<file path="src/rtl/stopwatch_pkg.sv">
// stopwatch_pkg - shared types and helpers for the lap_stopwatch block.
//
// Contents:
//   sw_state_t  - stopwatch control state (IDLE, RUN, STOP, LAP)
//   SEG_ZERO    - active-low gfedcba pattern for the digit "0"
//   SEG_BLANK   - pattern shown for any non-BCD code (segment g only)
//   calc_div    - prescaler divide ratio from clock and tick rates
//   bcd_to_seg  - BCD digit to active-low gfedcba segments
//
// Optional feature macro used by the block: LAP_STOPWATCH_SATURATE_EN.

package stopwatch_pkg;

    typedef enum logic [1:0] {
        IDLE = 2'd0,
        RUN  = 2'd1,
        STOP = 2'd2,
        LAP  = 2'd3
    } sw_state_t;

    localparam logic [6:0] SEG_ZERO  = 7'b1000000;
    localparam logic [6:0] SEG_BLANK = 7'b0111111;

    function automatic int calc_div(input int clk_hz, input int tick_hz);
        return clk_hz / tick_hz;
    endfunction

    function automatic logic [6:0] bcd_to_seg(input logic [3:0] bcd);
        logic [6:0] seg;
        case (bcd)
            4'd0:    seg = 7'b1000000;
            4'd1:    seg = 7'b1111001;
            4'd2:    seg = 7'b0100100;
            4'd3:    seg = 7'b0110000;
            4'd4:    seg = 7'b0011001;
            4'd5:    seg = 7'b0010010;
            4'd6:    seg = 7'b0000010;
            4'd7:    seg = 7'b1111000;
            4'd8:    seg = 7'b0000000;
            4'd9:    seg = 7'b0010000;
            default: seg = SEG_BLANK;
        endcase
        return seg;
    endfunction

endpackage

</file>
<file path="src/rtl/key_edge_sync.sv">
// key_edge_sync - synchroniser and falling-edge detector for one raw
// active-low push-button. No debounce.
//
// Ports:
//   CLOCK_50  in   system clock
//   reset     in   synchronous, active-high; flops return to "released"
//   key_n     in   raw button, active-low, asynchronous to CLOCK_50
//   press     out  one-cycle pulse, 3 cycles after the raw 1->0 edge
//
// Optional feature macro (top level): LAP_STOPWATCH_SATURATE_EN (unused here).

module key_edge_sync (
    input  logic CLOCK_50,
    input  logic reset,
    input  logic key_n,
    output logic press
);

    logic sync_1;
    logic sync_2;
    logic sync_prev;

    // press is registered so the pulse lands exactly 3 cycles after the
    // raw edge is first sampled; holding the key yields a single pulse.
    always_ff @(posedge CLOCK_50) begin
        if (reset) begin
            sync_1    <= 1'b1;
            sync_2    <= 1'b1;
            sync_prev <= 1'b1;
            press     <= 1'b0;
        end else begin
            sync_1    <= key_n;
            sync_2    <= sync_1;
            sync_prev <= sync_2;
            press     <= sync_prev & ~sync_2;
        end
    end

endmodule

</file>
<file path="src/rtl/lap_stopwatch.sv">
// lap_stopwatch - BCD stopwatch with run/stop/lap control and a selectable
// window of digits on active-low 7-segment displays.
//
// Parameters: CLK_HZ, TICK_HZ (CLK_HZ/TICK_HZ integer >= 2), DIGITS (>= 2),
//             DISP_DIGITS (<= DIGITS).
// Ports:
//   CLOCK_50     in   system clock
//   reset        in   synchronous, active-high; clears everything
//   key_start_n  in   raw start/stop button, active-low
//   key_lap_n    in   raw lap/clear button, active-low
//   win_sel      in   index of lowest displayed digit (clamped)
//   hex          out  7*DISP_DIGITS segments, active-low gfedcba,
//                     hex[6:0] is the rightmost digit (registered)
//   running      out  high in RUN and LAP
//   lap_frozen   out  high in LAP
//   overflow     out  sticky rollover flag, cleared by reset or clear
//
// Macro LAP_STOPWATCH_SATURATE_EN: when defined the counter holds at all-9s
// instead of wrapping to zero.
//
// state | meaning
// ------+-------------------------------------------------------------
// IDLE  | cleared, not counting; lap ignored
// RUN   | counting, display shows live digits
// LAP   | counting, display shows captured lap_reg
// STOP  | frozen (prescaler too); lap clears and returns to IDLE

module lap_stopwatch
    import stopwatch_pkg::*;
#(
    parameter int CLK_HZ      = 50000000,
    parameter int TICK_HZ     = 100,
    parameter int DIGITS      = 6,
    parameter int DISP_DIGITS = 4,
    localparam int WSEL_W     = ((DIGITS - DISP_DIGITS + 1) > 1)
                                ? $clog2(DIGITS - DISP_DIGITS + 1) : 1
) (
    input  logic                     CLOCK_50,
    input  logic                     reset,
    input  logic                     key_start_n,
    input  logic                     key_lap_n,
    input  logic [WSEL_W-1:0]        win_sel,
    output logic [7*DISP_DIGITS-1:0] hex,
    output logic                     running,
    output logic                     lap_frozen,
    output logic                     overflow
);

    localparam int DIV  = calc_div(CLK_HZ, TICK_HZ);
    localparam int PW   = $clog2(DIV);
    localparam int MAXW = DIGITS - DISP_DIGITS;
    localparam int DW   = 4 * DIGITS;

    sw_state_t               state;
    logic [PW-1:0]           presc;
    logic [DW-1:0]           digits;
    logic [DW-1:0]           digits_nxt;
    logic [DW-1:0]           lap_reg;
    logic [DIGITS:0]         carry;
    logic                    start_p;
    logic                    lap_p;
    logic                    counting;
    logic                    tick;
    logic                    clear;
    logic                    hold_sat;
    logic [DW-1:0]           disp_src;
    logic [WSEL_W-1:0]       win_eff;
    logic [7*DISP_DIGITS-1:0] hex_nxt;

    key_edge_sync u_key_start (
        .CLOCK_50 (CLOCK_50),
        .reset    (reset),
        .key_n    (key_start_n),
        .press    (start_p)
    );

    key_edge_sync u_key_lap (
        .CLOCK_50 (CLOCK_50),
        .reset    (reset),
        .key_n    (key_lap_n),
        .press    (lap_p)
    );

    assign counting = (state == RUN) || (state == LAP);
    assign tick     = counting && (presc == PW'(DIV - 1));
    // Start always wins over a simultaneous lap press.
    assign clear    = (state == STOP) && lap_p && !start_p;

    // Ripple carry: digit i advances when every lower digit is 9 on a tick.
    assign carry[0] = tick;

    generate
        for (genvar i = 0; i < DIGITS; i++) begin : g_digit
            logic [3:0] cur;
            assign cur          = digits[4*i +: 4];
            assign carry[i+1]   = carry[i] && (cur == 4'd9);
            assign digits_nxt[4*i +: 4] =
                clear                  ? 4'd0 :
                (carry[i] && !hold_sat) ? ((cur == 4'd9) ? 4'd0 : cur + 4'd1) :
                                          cur;
        end
    endgenerate

    // carry[DIGITS] marks the tick that would roll the whole chain over.
`ifdef LAP_STOPWATCH_SATURATE_EN
    assign hold_sat = carry[DIGITS];
`else
    assign hold_sat = 1'b0;
`endif

    assign disp_src = (state == LAP) ? lap_reg : digits;
    assign win_eff  = (win_sel > WSEL_W'(MAXW)) ? WSEL_W'(MAXW) : win_sel;

    generate
        for (genvar j = 0; j < DISP_DIGITS; j++) begin : g_win
            logic [3:0] code;
            always_comb begin
                code = 4'd0;
                for (int k = 0; k <= MAXW; k++) begin
                    if (win_eff == WSEL_W'(k)) begin
                        code = disp_src[4*(k+j) +: 4];
                    end
                end
            end
            assign hex_nxt[7*j +: 7] = bcd_to_seg(code);
        end
    endgenerate

    always_ff @(posedge CLOCK_50) begin
        if (reset) begin
            state      <= IDLE;
            presc      <= '0;
            digits     <= '0;
            lap_reg    <= '0;
            overflow   <= 1'b0;
            running    <= 1'b0;
            lap_frozen <= 1'b0;
            hex        <= {DISP_DIGITS{SEG_ZERO}};
        end else begin
            digits <= digits_nxt;
            hex    <= hex_nxt;

            // Prescaler only moves while counting, so a stop resumes mid-interval.
            if (clear) begin
                presc <= '0;
            end else if (counting) begin
                presc <= (presc == PW'(DIV - 1)) ? '0 : presc + 1'b1;
            end

            if (clear) begin
                overflow <= 1'b0;
            end else if (carry[DIGITS]) begin
                overflow <= 1'b1;
            end

            case (state)
                IDLE: begin
                    if (start_p) begin
                        state   <= RUN;
                        running <= 1'b1;
                    end
                end
                RUN: begin
                    if (start_p) begin
                        state   <= STOP;
                        running <= 1'b0;
                    end else if (lap_p) begin
                        state      <= LAP;
                        lap_frozen <= 1'b1;
                        lap_reg    <= digits;
                    end
                end
                LAP: begin
                    if (start_p) begin
                        state      <= STOP;
                        running    <= 1'b0;
                        lap_frozen <= 1'b0;
                    end else if (lap_p) begin
                        lap_reg <= digits;
                    end
                end
                STOP: begin
                    if (start_p) begin
                        state   <= RUN;
                        running <= 1'b1;
                    end else if (lap_p) begin
                        state <= IDLE;
                    end
                end
                default: begin
                    state      <= IDLE;
                    running    <= 1'b0;
                    lap_frozen <= 1'b0;
                end
            endcase
        end
    end

endmodule

</file>
<file path="config.mk">
export PLATFORM = ihp-sg13g2
export DESIGN_NAME = lap_stopwatch
export DESIGN_NICKNAME = d
export VERILOG_FILES = /design/src/rtl/stopwatch_pkg.sv /design/src/rtl/key_edge_sync.sv /design/src/rtl/lap_stopwatch.sv
export SDC_FILE = /design/constraint.sdc
export NUM_CORES = 1
export LEC_CHECK = 0
export CAP_MARGIN = 20
export CORE_MARGIN = 20
export CORE_UTILIZATION = 40
export DETAILED_ROUTE_END_ITERATION = 8
export DONT_BUFFER_PORTS = 1
export GPL_ROUTABILITY_DRIVEN = 0
export HOLD_SLACK_MARGIN = 0.06
export SYNTH_ARGS = -nofsm -noshare
export SYNTH_HDL_FRONTEND = slang
export SYNTH_SLANG_ARGS = --single-unit
</file>
<file path="constraint.sdc">
create_clock -name CLOCK_50 -period 3.6 [get_ports CLOCK_50]
set_input_delay 0.72 -clock CLOCK_50 [delete_from_list [all_inputs] [get_ports CLOCK_50]]
set_output_delay 0.72 -clock CLOCK_50 [all_outputs]
set_load 0.02 [all_outputs]
</file>
# Word level (Yosys, flattened, before mapping)
# Memories as Yosys holds them, arrays and structs flattened. A register that Yosys moved wholly into a read port is not among the register bits.
# Cells that the tools add are included.
# Widths: inputs -> output; s select.
# classes
n_reduce_logical,21
order_cmp,1
n_mux,34
n_addsub,7
bitwise_logic,5
n_eq_ne,20
# ops
cell,n
$mux 4,18
$add 4x1->4 const B,6
$eq 4x4->1 const B,6
$mux 24,1
$add 19x1->19 const B,1
$eq 19x19->1 const B,1
$mux 19,1
$mux 2,7
$ne 2x1->1 const B,5
$logic_and 1x1->1,9
$pmux 2 s4,1
$reduce_and 4->1,2
$eq 2x2->1 const B,3
$ne 3x1->1 const B,2
$reduce_or 2->1,3
$eq 2x1->1 const B,2
$logic_not 2->1,2
$mux 1,4
$pmux 1 s2,2
$not 1->1,3
$reduce_and 3->1,1
$and 1x1->1,2
$gt 2x2->1 const B,1
$ne 2x2->1 const B,1
other kinds (4),4
# totals
wordCells,112
regBits,80
out_inout_bits,31
n_memories,4
romBits,448
# mem_list
memory,depth,width,read_ports,rd_clocked_by_memory_dff,wr,line,text
(name not given),16,7,1,1,0,stopwatch_pkg.sv:30,case (bcd)
(name not given),16,7,1,1,0,stopwatch_pkg.sv:30,
(name not given),16,7,1,1,0,stopwatch_pkg.sv:30,
(name not given),16,7,1,1,0,stopwatch_pkg.sv:30,

# Depth between registers and ports, before layout
# Gate-level depths: netlist of the first run.
# depth
word_depth,9
mapped_depth,10
ltp_nobuf,6

# Hierarchy
# Synthesis of the first run repeated with hierarchy kept, for this count alone.
# unflattened
hier_cells,629
hier_area_um2,10806.2
# modules_own_cells
module,seq_area_each_um2,cells_each,n_inst,area_per_inst_um2
lap_stopwatch,4898.9,609,1,10312.7
key_edge_sync,196.0,10,2,246.8

# Worst setup path after synthesis of the first run
# Ideal clock, no wire load.
# synth_timing
path_kind,input-to-reg
start,input win_sel[1]
end,register hex[21]
path_stages,8
path_buffers,4
path_slack_ps,1719
arrival_time_ps,1755
setup_time_ps,126
cell_sequence,buf_1 buf_1 mux2_1 buf_2 or2_1 buf_2 a22oi_1 a21oi_1
# synth_via
elab_chain_cells,6
elab_cells_between_ends,8
classes_between,order compare (1); eq/ne (2); mux (4); reduce/logical (1)
# synth_lines
element,line,text
"start, declared",lap_stopwatch.sv:42,"input logic [WSEL_W-1:0] win_sel,"
$gt 2x2->1,lap_stopwatch.sv:112,assign win_eff = (win_sel > WSEL_W'(MAXW)) ? WSEL_W'(MAXW) : win_sel;
$mux 2 *,lap_stopwatch.sv:112,
$logic_not 2->1,lap_stopwatch.sv:120,if (win_eff == WSEL_W'(k)) begin
$mux 4 (2 in a row),lap_stopwatch.sv:120,
$mux 4 *,lap_stopwatch.sv:120,
"end, declared",lap_stopwatch.sv:43,"output logic [7*DISP_DIGITS-1:0] hex,"
# Every way passes the cells marked *; elsewhere a longest branch is shown, timed or not.
# A chain may end at the register's enable or synchronous reset.

# Final worst setup path of the first run
# layout_timing
start,register state[0]
end,register hex[0]
# layout_via
elab_chain_cells,5
# layout_lines
element,line,text
"start, declared",lap_stopwatch.sv:54,sw_state_t state;
"start signal, assigned",lap_stopwatch.sv:131,state <= IDLE;
"start signal, assigned",lap_stopwatch.sv:159,state <= RUN;
"start signal, assigned",lap_stopwatch.sv:165,state <= STOP;
$eq 2x2->1 *,lap_stopwatch.sv:111,assign disp_src = (state == LAP) ? lap_reg : digits;
$mux 24 *,lap_stopwatch.sv:111,
$mux 4 (2 in a row),lap_stopwatch.sv:120,
$mux 4 *,lap_stopwatch.sv:120,
# Marked as above.

==> metrics.txt, run 1 <==
Max-slew headroom 0.8313; ys flop type dfrbpq_1; Slew Viols, Final 0; DRC Markers 0; hold slack 0.2623 ns; clk_skew 0.01036 ns; ratio of cells with drive above 1 in the final layout 0.03631; RSZ-0062 raised after global routing false; initial DRC count 175; pwr dens 221.8 nW/µm²; Metal2 Resource Use GR 0.1424; Post-Syn Area 10920 µm²; core area 26760 µm²; Antenna Cells 0; Final period util 0.5374; PortBufs 0; nets@finish 720; H-tree levels 4; # rows 43; Pleak 0.9754 µW; die width 205.3 µm; CP Launch Type register; FF+latch count, synth 108; Post-synth top cells 108 x dfrbpq_1, 75 x nand2_1, 62 x a21oi_1; Reg clk slew, reported paths 0.03 ns; Synth cell types 36; clock latency on the worst-skew pair 0.30 ns; arrival time worst endpoint 2.11 ns; top cells by area, synth dfrbpq_1 48%, mux2_1 6.6%, mux4_1 5.6%; DR WL Metal4 340 µm; CP max FO 8; worst-margin pin slew 0.4229 ns; first-pass GRT wire length 26.68 mm; initial antenna violation count 0; Post-CTS Setup Inserts 0; die area 42130 µm²; max-fanout violation count 1; Metal3 GRT Util 0.07855; setup slack, reg-to-reg 1.67 ns; grt ovf 0; Layout area overhead 9.999%; CTS root buf buf_8; half-perimeter wire length after placement 12.25 mm; CTS tree done; minimum clock period 1.935 ns; Hold Path Stages 2; largest net degree at the start of global routing 64; Achievable Freq 516.9 MHz; DRT Metal2 WL 9.348 mm; Largest register FFs 28; wire length on Metal3 6.580 mm; Avg Cell Area, Syn 17.29 µm²; clock tree sinks 108; YS warnings 1; Initial DRT Pass Iterations 6; violated checks fanout limit; hold path startpoint u_key_start.sync_prev$_SDFF_PP1_; num ports 37; DRT Wirelength 16.27 mm; WL per Instance 22.72 µm; CTS Buffer Depth 2; Post-CTS Resized 0; Tapcell Cnt 0; R2R cell count 8; outcome complete, but fails checks; CP Data Required Time 3.77 ns; vias in the first global route 4239; Worst R2R End hex[0]$_SDFF_PP0_; antenna viol nets, final 0; Core Util, Final 0.4490; register area share after synthesis 0.4843; MaxCap Viol Count 0; Final Instance Area 12020 µm²; Die Ht 205.3 µm; Hold/Removal Path Class register to register; Starting Density 0.4082; Post-CTS Hold Fix Bufs 0; Fin Setup TNS 0 ns; Final Hold Fails 0; Metal4 global-route usage 0.0002107; CP endpoint kind register; worst r2r src state[0]$_SDFFE_PP0P_; WHS Endpoint u_key_start.press$_SDFF_PP0_; Worst VDD drop 0.002974 V; Crit Path Category register to register; post-synth top area share 0.4843; gr usage total 0.05346; post-synth top area cell dfrbpq_1; Mapped Cells 632; top-count cell post-synth dfrbpq_1; CTS Buf Count 17; setup violators final 0; global route hottest layer Metal2; DP Area 11250 µm²; Via Count 4260; vias per cell 5.950
## layout by cell type (no fill, tap or decap), drive strengths merged
| cell type | instances |
|---|---|
| mux4 | 16 |
| o21ai | 18 |
| nor2b | 24 |
| nand2 | 75 |
| nand2b | 16 |
| buf | 42 |
| nor3 | 3 |
| and2 | 13 |
| a22oi | 9 |
| dfrbpq | 108 |
| a21o | 2 |
| a21oi | 63 |
| and3 | 2 |
| nand3b | 1 |
| nand3 | 19 |
| and4 | 6 |
| xnor2 | 9 |
| tiehi | 108 |
| nor2 | 58 |
| or3 | 4 |
| or4 | 1 |
| or2 | 15 |
| inv | 24 |
| mux2 | 40 |
| xor2 | 23 |
| nor4 | 5 |
| nand4 | 12 |
## stage by stage
| step | power [µW] | setup slack [ns] | cells |
|---|---|---|---|
| after floorplan | 1674 | 1.719 | 739 |
| after global placement | 1667 | 1.724 | 695 |
| after detailed placement | 1668 | 1.676 | 695 |
| after CTS | 2684 | 1.652 | 716 |
| after global routing | 2734 | 1.520 | 716 |
| final | 2666 | 1.665 | 716 |
## cells by family (layout without fill, tap and decap cells)
family | count (synthesis) | after routing | synth area share
AO/OA/AOI/OAI | 92 | 92 | 0.07903
XOR/XNOR | 32 | 32 | 0.04252
buffers and inverters | 89 | 66 | 0.06826
flip-flops | 108 | 108 | 0.4843
multiplexers | 56 | 56 | 0.1222
other | 1 | 108 | 0.0006644
AND/OR/NAND/NOR | 254 | 254 | 0.2030
## worst max-delay path: stages (launching register included)
cell and delay (ns):
dfrbpq_1 0.21, and2_1 0.20, buf_1 0.32, buf_1 0.27, mux2_1 0.20, mux2_1 0.19
or2_1 0.19, mux2_1 0.15, a21oi_1 0.07
## where the power goes
group          internal (µW)  total [µW]  switching [µW]
registers               1620        1620            3.09
logic                   14.1        34.4            20.2
clock network            669        1010             342
total                   2300        2670             365
## layer usage
| layer | part of all wire | up-vias |
|---|---|---|
| Metal5 | 0 | - |
| Metal4 | 0.021 | 0 |
| Metal3 | 0.40 | 77 |
| Metal2 | 0.57 | 1910 |
| Metal1 | - | 2273 |
## how the worst max path moves through the flow
stage               slack (ns)                 end  cells past startpoint                   from
global route              1.52   hex[0]$_SDFF_PP0_                      8  state[0]$_SDFFE_PP0P_
floorplan                 1.72  hex[21]$_SDFF_PP0_                      8             win_sel[1]
global placement          1.72   hex[0]$_SDFF_PP0_                      8  state[0]$_SDFFE_PP0P_
finish                    1.67   hex[0]$_SDFF_PP0_                      8  state[0]$_SDFFE_PP0P_
CTS                       1.65   hex[0]$_SDFF_PP0_                      8  state[0]$_SDFFE_PP0P_
detailed placement        1.68   hex[0]$_SDFF_PP0_                      8  state[0]$_SDFFE_PP0P_
## final cells by class
cell class              count  area [µm²]
fillers                  1574       14740
flip-flops and latches    108        5291
multi-input cells         434        4881
tie cells                 108       783.8
clock buffers              17       749.3
repair buffers             25       181.4
inverters                  20       108.9
clock inverters             4       21.77
Power figures use the tool's default switching activity.
==> run 2, diff against run 1 <==
==> constraint.sdc (replaced) <==
create_clock -name CLOCK_50 -period 1.6 [get_ports CLOCK_50]
set_input_delay 0.32 -clock CLOCK_50 [delete_from_list [all_inputs] [get_ports CLOCK_50]]
set_output_delay 0.32 -clock CLOCK_50 [all_outputs]
set_load 0.02 [all_outputs]
==> run 2 against run 1 <==
- the flow still finishes with violations (fanout limit)
- clock-buffer cell count is the same
- power grew 130%
- setup slack lost 1.6 ns
- first-iteration DRC count grew 15%
- combinational power grew to 2.6 times the previous value
- maximum frequency grew 28%
- clock skew grew 0.0046 ns
- register-to-register slack lost 1.6 ns
- wire length grew 4.9%
- hold slack lost 0.18 ns
- sequential share of layout area shrank 1.3 points
- utilization grew 1.3 points
==> metrics.txt, run 2 (synthesis results as in run 1) <==
outcome complete, but fails checks; violated checks fanout limit; DRC Markers 0; CTS tree done; Final Instance Area 12380 µm²; Crit Path Category register to register; DP Area 11510 µm²; vias per cell 5.764; H-tree levels 4; first-pass GRT wire length 27.28 mm; num ports 37; max-fanout violation count 1; Power Total 6002 µW; Antenna Cells 0; CTS root buf buf_8; # rows 43; Pleak 0.9545 µW; dpl ws 0.05687 ns; clock latency on the worst-skew pair 0.31 ns; nets@finish 759; Hold/Removal Path Class input pin to register; CTS Buffer Depth 2; CP Launch Type register; CP endpoint kind register; Worst VDD drop 0.009363 V; CP Data Required Time 1.78 ns; Die Ht 205.3 µm; Largest register FFs 28; initial DRC count 202; core area 26760 µm²; CP max FO 8; vias in the first global route 4340; Tapcell Cnt 0; worst-margin pin slew 0.2593 ns; Initial DRT Pass Iterations 4; MaxCap Viol Count 0; clock tree sinks 108; Slew Viols, Final 0; Final Hold Fails 0; wire length on Metal3 7.134 mm; pwr dens 484.9 nW/µm²; setup violators final 0; DR WL Metal4 357 µm; DRT Wirelength 17.06 mm; clk_skew 0.01496 ns; half-perimeter wire length after placement 12.68 mm; Starting Density 0.4082; die area 42130 µm²; fill count 1568; Final WS setup 0.09298 ns; Fin Setup TNS 0 ns; Core Util, Final 0.4625; initial antenna violation count 0; die width 205.3 µm; largest net degree at the start of global routing 58; arrival time worst endpoint 1.69 ns; Reg clk slew, reported paths 0.03 ns; antenna viol nets, final 0; WL per Instance 22.59 µm; Max-slew headroom 0.8966; grt ovf 0; minimum clock period 1.507 ns; ratio of cells with drive above 1 in the final layout 0.05033; CTS Buf Count 17; DRT Metal2 WL 9.567 mm; Layout area overhead 13.30%; highest-count cells in the layout ignoring fill and taps 108 x dfrbpq_1, 108 x tiehi, 75 x nand2_1; gr usage total 0.05510; PortBufs 0; Achievable Freq 663.6 MHz; Final period util 0.9419; Via Count 4352
## run 2: cell count changes in the layout (fill, tap and decap cells not counted), moves of 2 or more
| cell | delta |
|---|---|
| buf_1 | +28 |
| buf_2 | +5 |
| dlygate4sd3_1 | +3 |
| buf_4 | +2 |
## run 2: where the power goes
| group | switching, µW | internal, µW |
|---|---|---|
| registers | 6.68 | 3640 |
| logic | 50.6 | 37.6 |
| clock network | 764 | 1500 |
## run 2: worst paths after layout
check,cells after the start,startpoint,endpoint,slack (ns)
max,8,state[0]$_SDFFE_PP0P_,hex[10]$_SDFF_PP0_,0.09
min,1,reset,hex[10]$_SDFF_PP0_,0.09
max reg2reg,8,state[0]$_SDFFE_PP0P_,hex[10]$_SDFF_PP0_,0.09
min reg2reg,2,u_key_start.sync_prev$_SDFF_PP1_,u_key_start.press$_SDFF_PP0_,0.26
## run 2: critical path, cell delays in order, from the launching register on
cell and delay (ns):
dfrbpq_1 0.20, and2_2 0.14, buf_8 0.10, buf_4 0.14, mux4_1 0.26, mux2_1 0.20
nor2b_2 0.12, a22oi_1 0.12, a21oi_1 0.09
## run 2: final cells by class
cell class,count,area [µm²],share of cell area
Clock buffer,17,749.3,0.06054
Clock inverter,4,21.77,0.001759
Inverter,20,108.9,0.008795
Multi-Input combinational cell,434,4892,0.3952
Sequential cell,108,5291,0.4274
Tie cell,108,783.8,0.06332
Timing Repair Buffer,64,531.6,0.04295
## run 2: through the flow
step | hold WS, ns | cells
after floorplan | 0.2401 | 739
after global placement | 0.2496 | 727
after detailed placement | 0.2488 | 727
after CTS | 0.06061 | 750
after global routing | 0.06841 | 755
final | 0.08689 | 755
## run 2: routing by layer
layer	GRT usage	vias up	share of wire
Metal1	-	2349	-
Metal3	0.08206	80	0.42
Metal5	0	-	0
Metal4	0	0	0.021
Metal2	0.1456	1923	0.56
## run 2: timing repair
| action | in CTS | in global routing |
|---|---|---|
| hold buffers | 2 | 1 |
| hold endpoints to repair | 7 | 4 |
| setup endpoints to repair | 0 | 43 |
| setup buffers | 0 | 4 |
| gates resized for setup | 0 | 7 |
==> run 3, diff against run 2 <==
--- a/config.mk
+++ b/config.mk
@@ -6,12 +6,15 @@
 export NUM_CORES = 1
 export LEC_CHECK = 0
 export CAP_MARGIN = 20
+export CELL_PAD_IN_SITES_DETAIL_PLACEMENT = 2
+export CELL_PAD_IN_SITES_GLOBAL_PLACEMENT = 2
 export CORE_MARGIN = 20
 export CORE_UTILIZATION = 40
 export DETAILED_ROUTE_END_ITERATION = 8
 export DONT_BUFFER_PORTS = 1
 export GPL_ROUTABILITY_DRIVEN = 0
 export HOLD_SLACK_MARGIN = 0.06
+export PLACE_DENSITY_LB_ADDON = 0.1
 export SYNTH_ARGS = -nofsm -noshare
 export SYNTH_HDL_FRONTEND = slang
 export SYNTH_SLANG_ARGS = --single-unit
==> constraint.sdc (replaced) <==
create_clock -name CLOCK_50 -period 1.8 [get_ports CLOCK_50]
set_input_delay 0.36 -clock CLOCK_50 [delete_from_list [all_inputs] [get_ports CLOCK_50]]
set_output_delay 0.36 -clock CLOCK_50 [all_outputs]
set_load 0.02 [all_outputs]
==> run 3 against run 2 <==
- the flow still finishes with violations (fanout limit)
- power fell by 11%
- cell count fell by 2.3%
- clock-buffer cell count did not move
- sequential cell count did not move
- die area did not move
- global-route usage rose by 1.1 points
- highest routed layer unchanged
==> metrics.txt, run 3 (synthesis results as in run 1) <==
setup violators final 0; P_sw 740.2 µW; clk_skew 0.005305 ns; ratio of cells with drive above 1 in the final layout 0.04743; worst-margin pin slew 0.2860 ns; grt ovf 0; P_int 4600 µW; Fin Setup TNS 0 ns; Post-CTS Resized 0; nets@finish 742; initial DRC count 184; CP Data Required Time 1.98 ns; highest-count cells in the layout ignoring fill and taps 108 x dfrbpq_1, 108 x tiehi, 75 x nand2_1; Post-CTS Setup Inserts 0; CTS Buffer Depth 2; arrival time worst endpoint 1.82 ns; PortBufs 0; Pleak 0.9432 µW; Achievable Freq 607.1 MHz; Reg clk slew, reported paths 0.03 ns; Comb power frac 0.013; largest net degree at the start of global routing 64; Max-slew headroom 0.8859; CTS tree done; RSZ-0062 raised after global routing false; Worst VDD drop 0.009706 V; vias in the first global route 4751; Hold/Removal Path Class input pin to register; CP max FO 8; Die Ht 205.3 µm; CTS Buf Count 17; CP Launch Type register; H-tree levels 4; die area 42130 µm²; antenna viol nets, final 0; max-fanout violation count 1; MaxCap Viol Count 0; Final Hold Fails 0; core area 26760 µm²; die width 205.3 µm; Post-CTS Hold Fix Bufs 0; half-perimeter wire length after placement 15.52 mm; Antenna Cells 0; DRT Wirelength 20.13 mm; pwr dens 436.5 nW/µm²; Clk pwr share 0.380; CP endpoint kind register; minimum clock period 1.647 ns; Crit Path Category register to register; Initial DRT Pass Iterations 4; Final period util 0.9152; Layout area overhead 12.01%; clock tree sinks 108; Via Count 4305; violated checks fanout limit; Finished Layout Cells 738; outcome complete, but fails checks; sequential share of power 0.607; gr usage total 0.06644; vias per cell 5.833; placed cells 717; first-pass GRT wire length 32.24 mm; WL per Instance 27.28 µm; # rows 43; setup slack, reg-to-reg 0.15 ns; initial antenna violation count 0; Slew Viols, Final 0; CTS root buf buf_8; DRC Markers 0; num ports 37; Tapcell Cnt 0; Starting Density 0.4082; switching part of the total 0.1386; Largest register FFs 28; clock latency on the worst-skew pair 0.30 ns
[run 3: critical path, cell delays in order, from the launching register on]
cell and delay (ns):
dfrbpq_1 0.25, and4_1 0.24, nand3_1 0.13, buf_1 0.16, nor4_2 0.20, nand3_1 0.23, or4_1 0.23, a21oi_1 0.07
[run 3: layer usage]
layer	track usage	vias up	part of all wire	routed length, µm
Metal5	0	-	0	0
Metal4	0	0	0.0067	135
Metal3	0.1000	26	0.42	8516
Metal2	0.1741	1962	0.57	11480
Metal1	-	2317	-	-
[run 3: power groups by stage]
stage / clock [µW] / combinational, µW / sequential [µW]
after global placement: 0 / 66.2 / 3270
final: 2030 / 70.6 / 3240
after CTS: 2090 / 66.9 / 3240
after floorplan: 0 / 79.9 / 3270
after global routing: 2170 / 81.2 / 3240
after detailed placement: 0 / 66.7 / 3270
[run 3: area by class of cell]
class,count,area [µm²]
tie,108,783.8
multi-input combinational,434,4883
clock buffer,17,749.3
timing repair buffer,47,399.2
fill,1716,14520
inverter,20,108.9
sequential,108,5291
clock inverter,4,21.77
[run 3: stage by stage]
| step | area, µm² | power [µW] | hold WS [ns] | util | setup WS (ns) |
|---|---|---|---|---|---|
| 6_report | 12240 | 5341 | 0.1187 | 0.4573 | 0.1527 |
| 5_1_grt | 12240 | 5489 | 0.1208 | 0.4573 | 0.002573 |
| 4_1_cts | 12230 | 5393 | 0.08766 | 0.4570 | 0.04336 |
| 3_5_place_dp | 11460 | 3337 | 0.2550 | 0.4282 | 0.1139 |
| 3_3_place_gp | 11460 | 3337 | 0.2525 | 0.4282 | 0.1557 |
| 2_1_floorplan | 11700 | 3348 | 0.2401 | - | 0.2790 |
[run 3: path summary, 6_finish.rpt]
kind,start,end,depth (start not counted)
hold reg to reg,u_key_start.sync_prev$_SDFF_PP1_,u_key_start.press$_SDFF_PP0_,2
setup reg to reg,state[0]$_SDFFE_PP0P_,overflow$_SDFFE_PP0P_,7
setup / recovery,state[0]$_SDFFE_PP0P_,overflow$_SDFFE_PP0P_,7
hold / removal,reset,running$_SDFFE_PP0P_,1
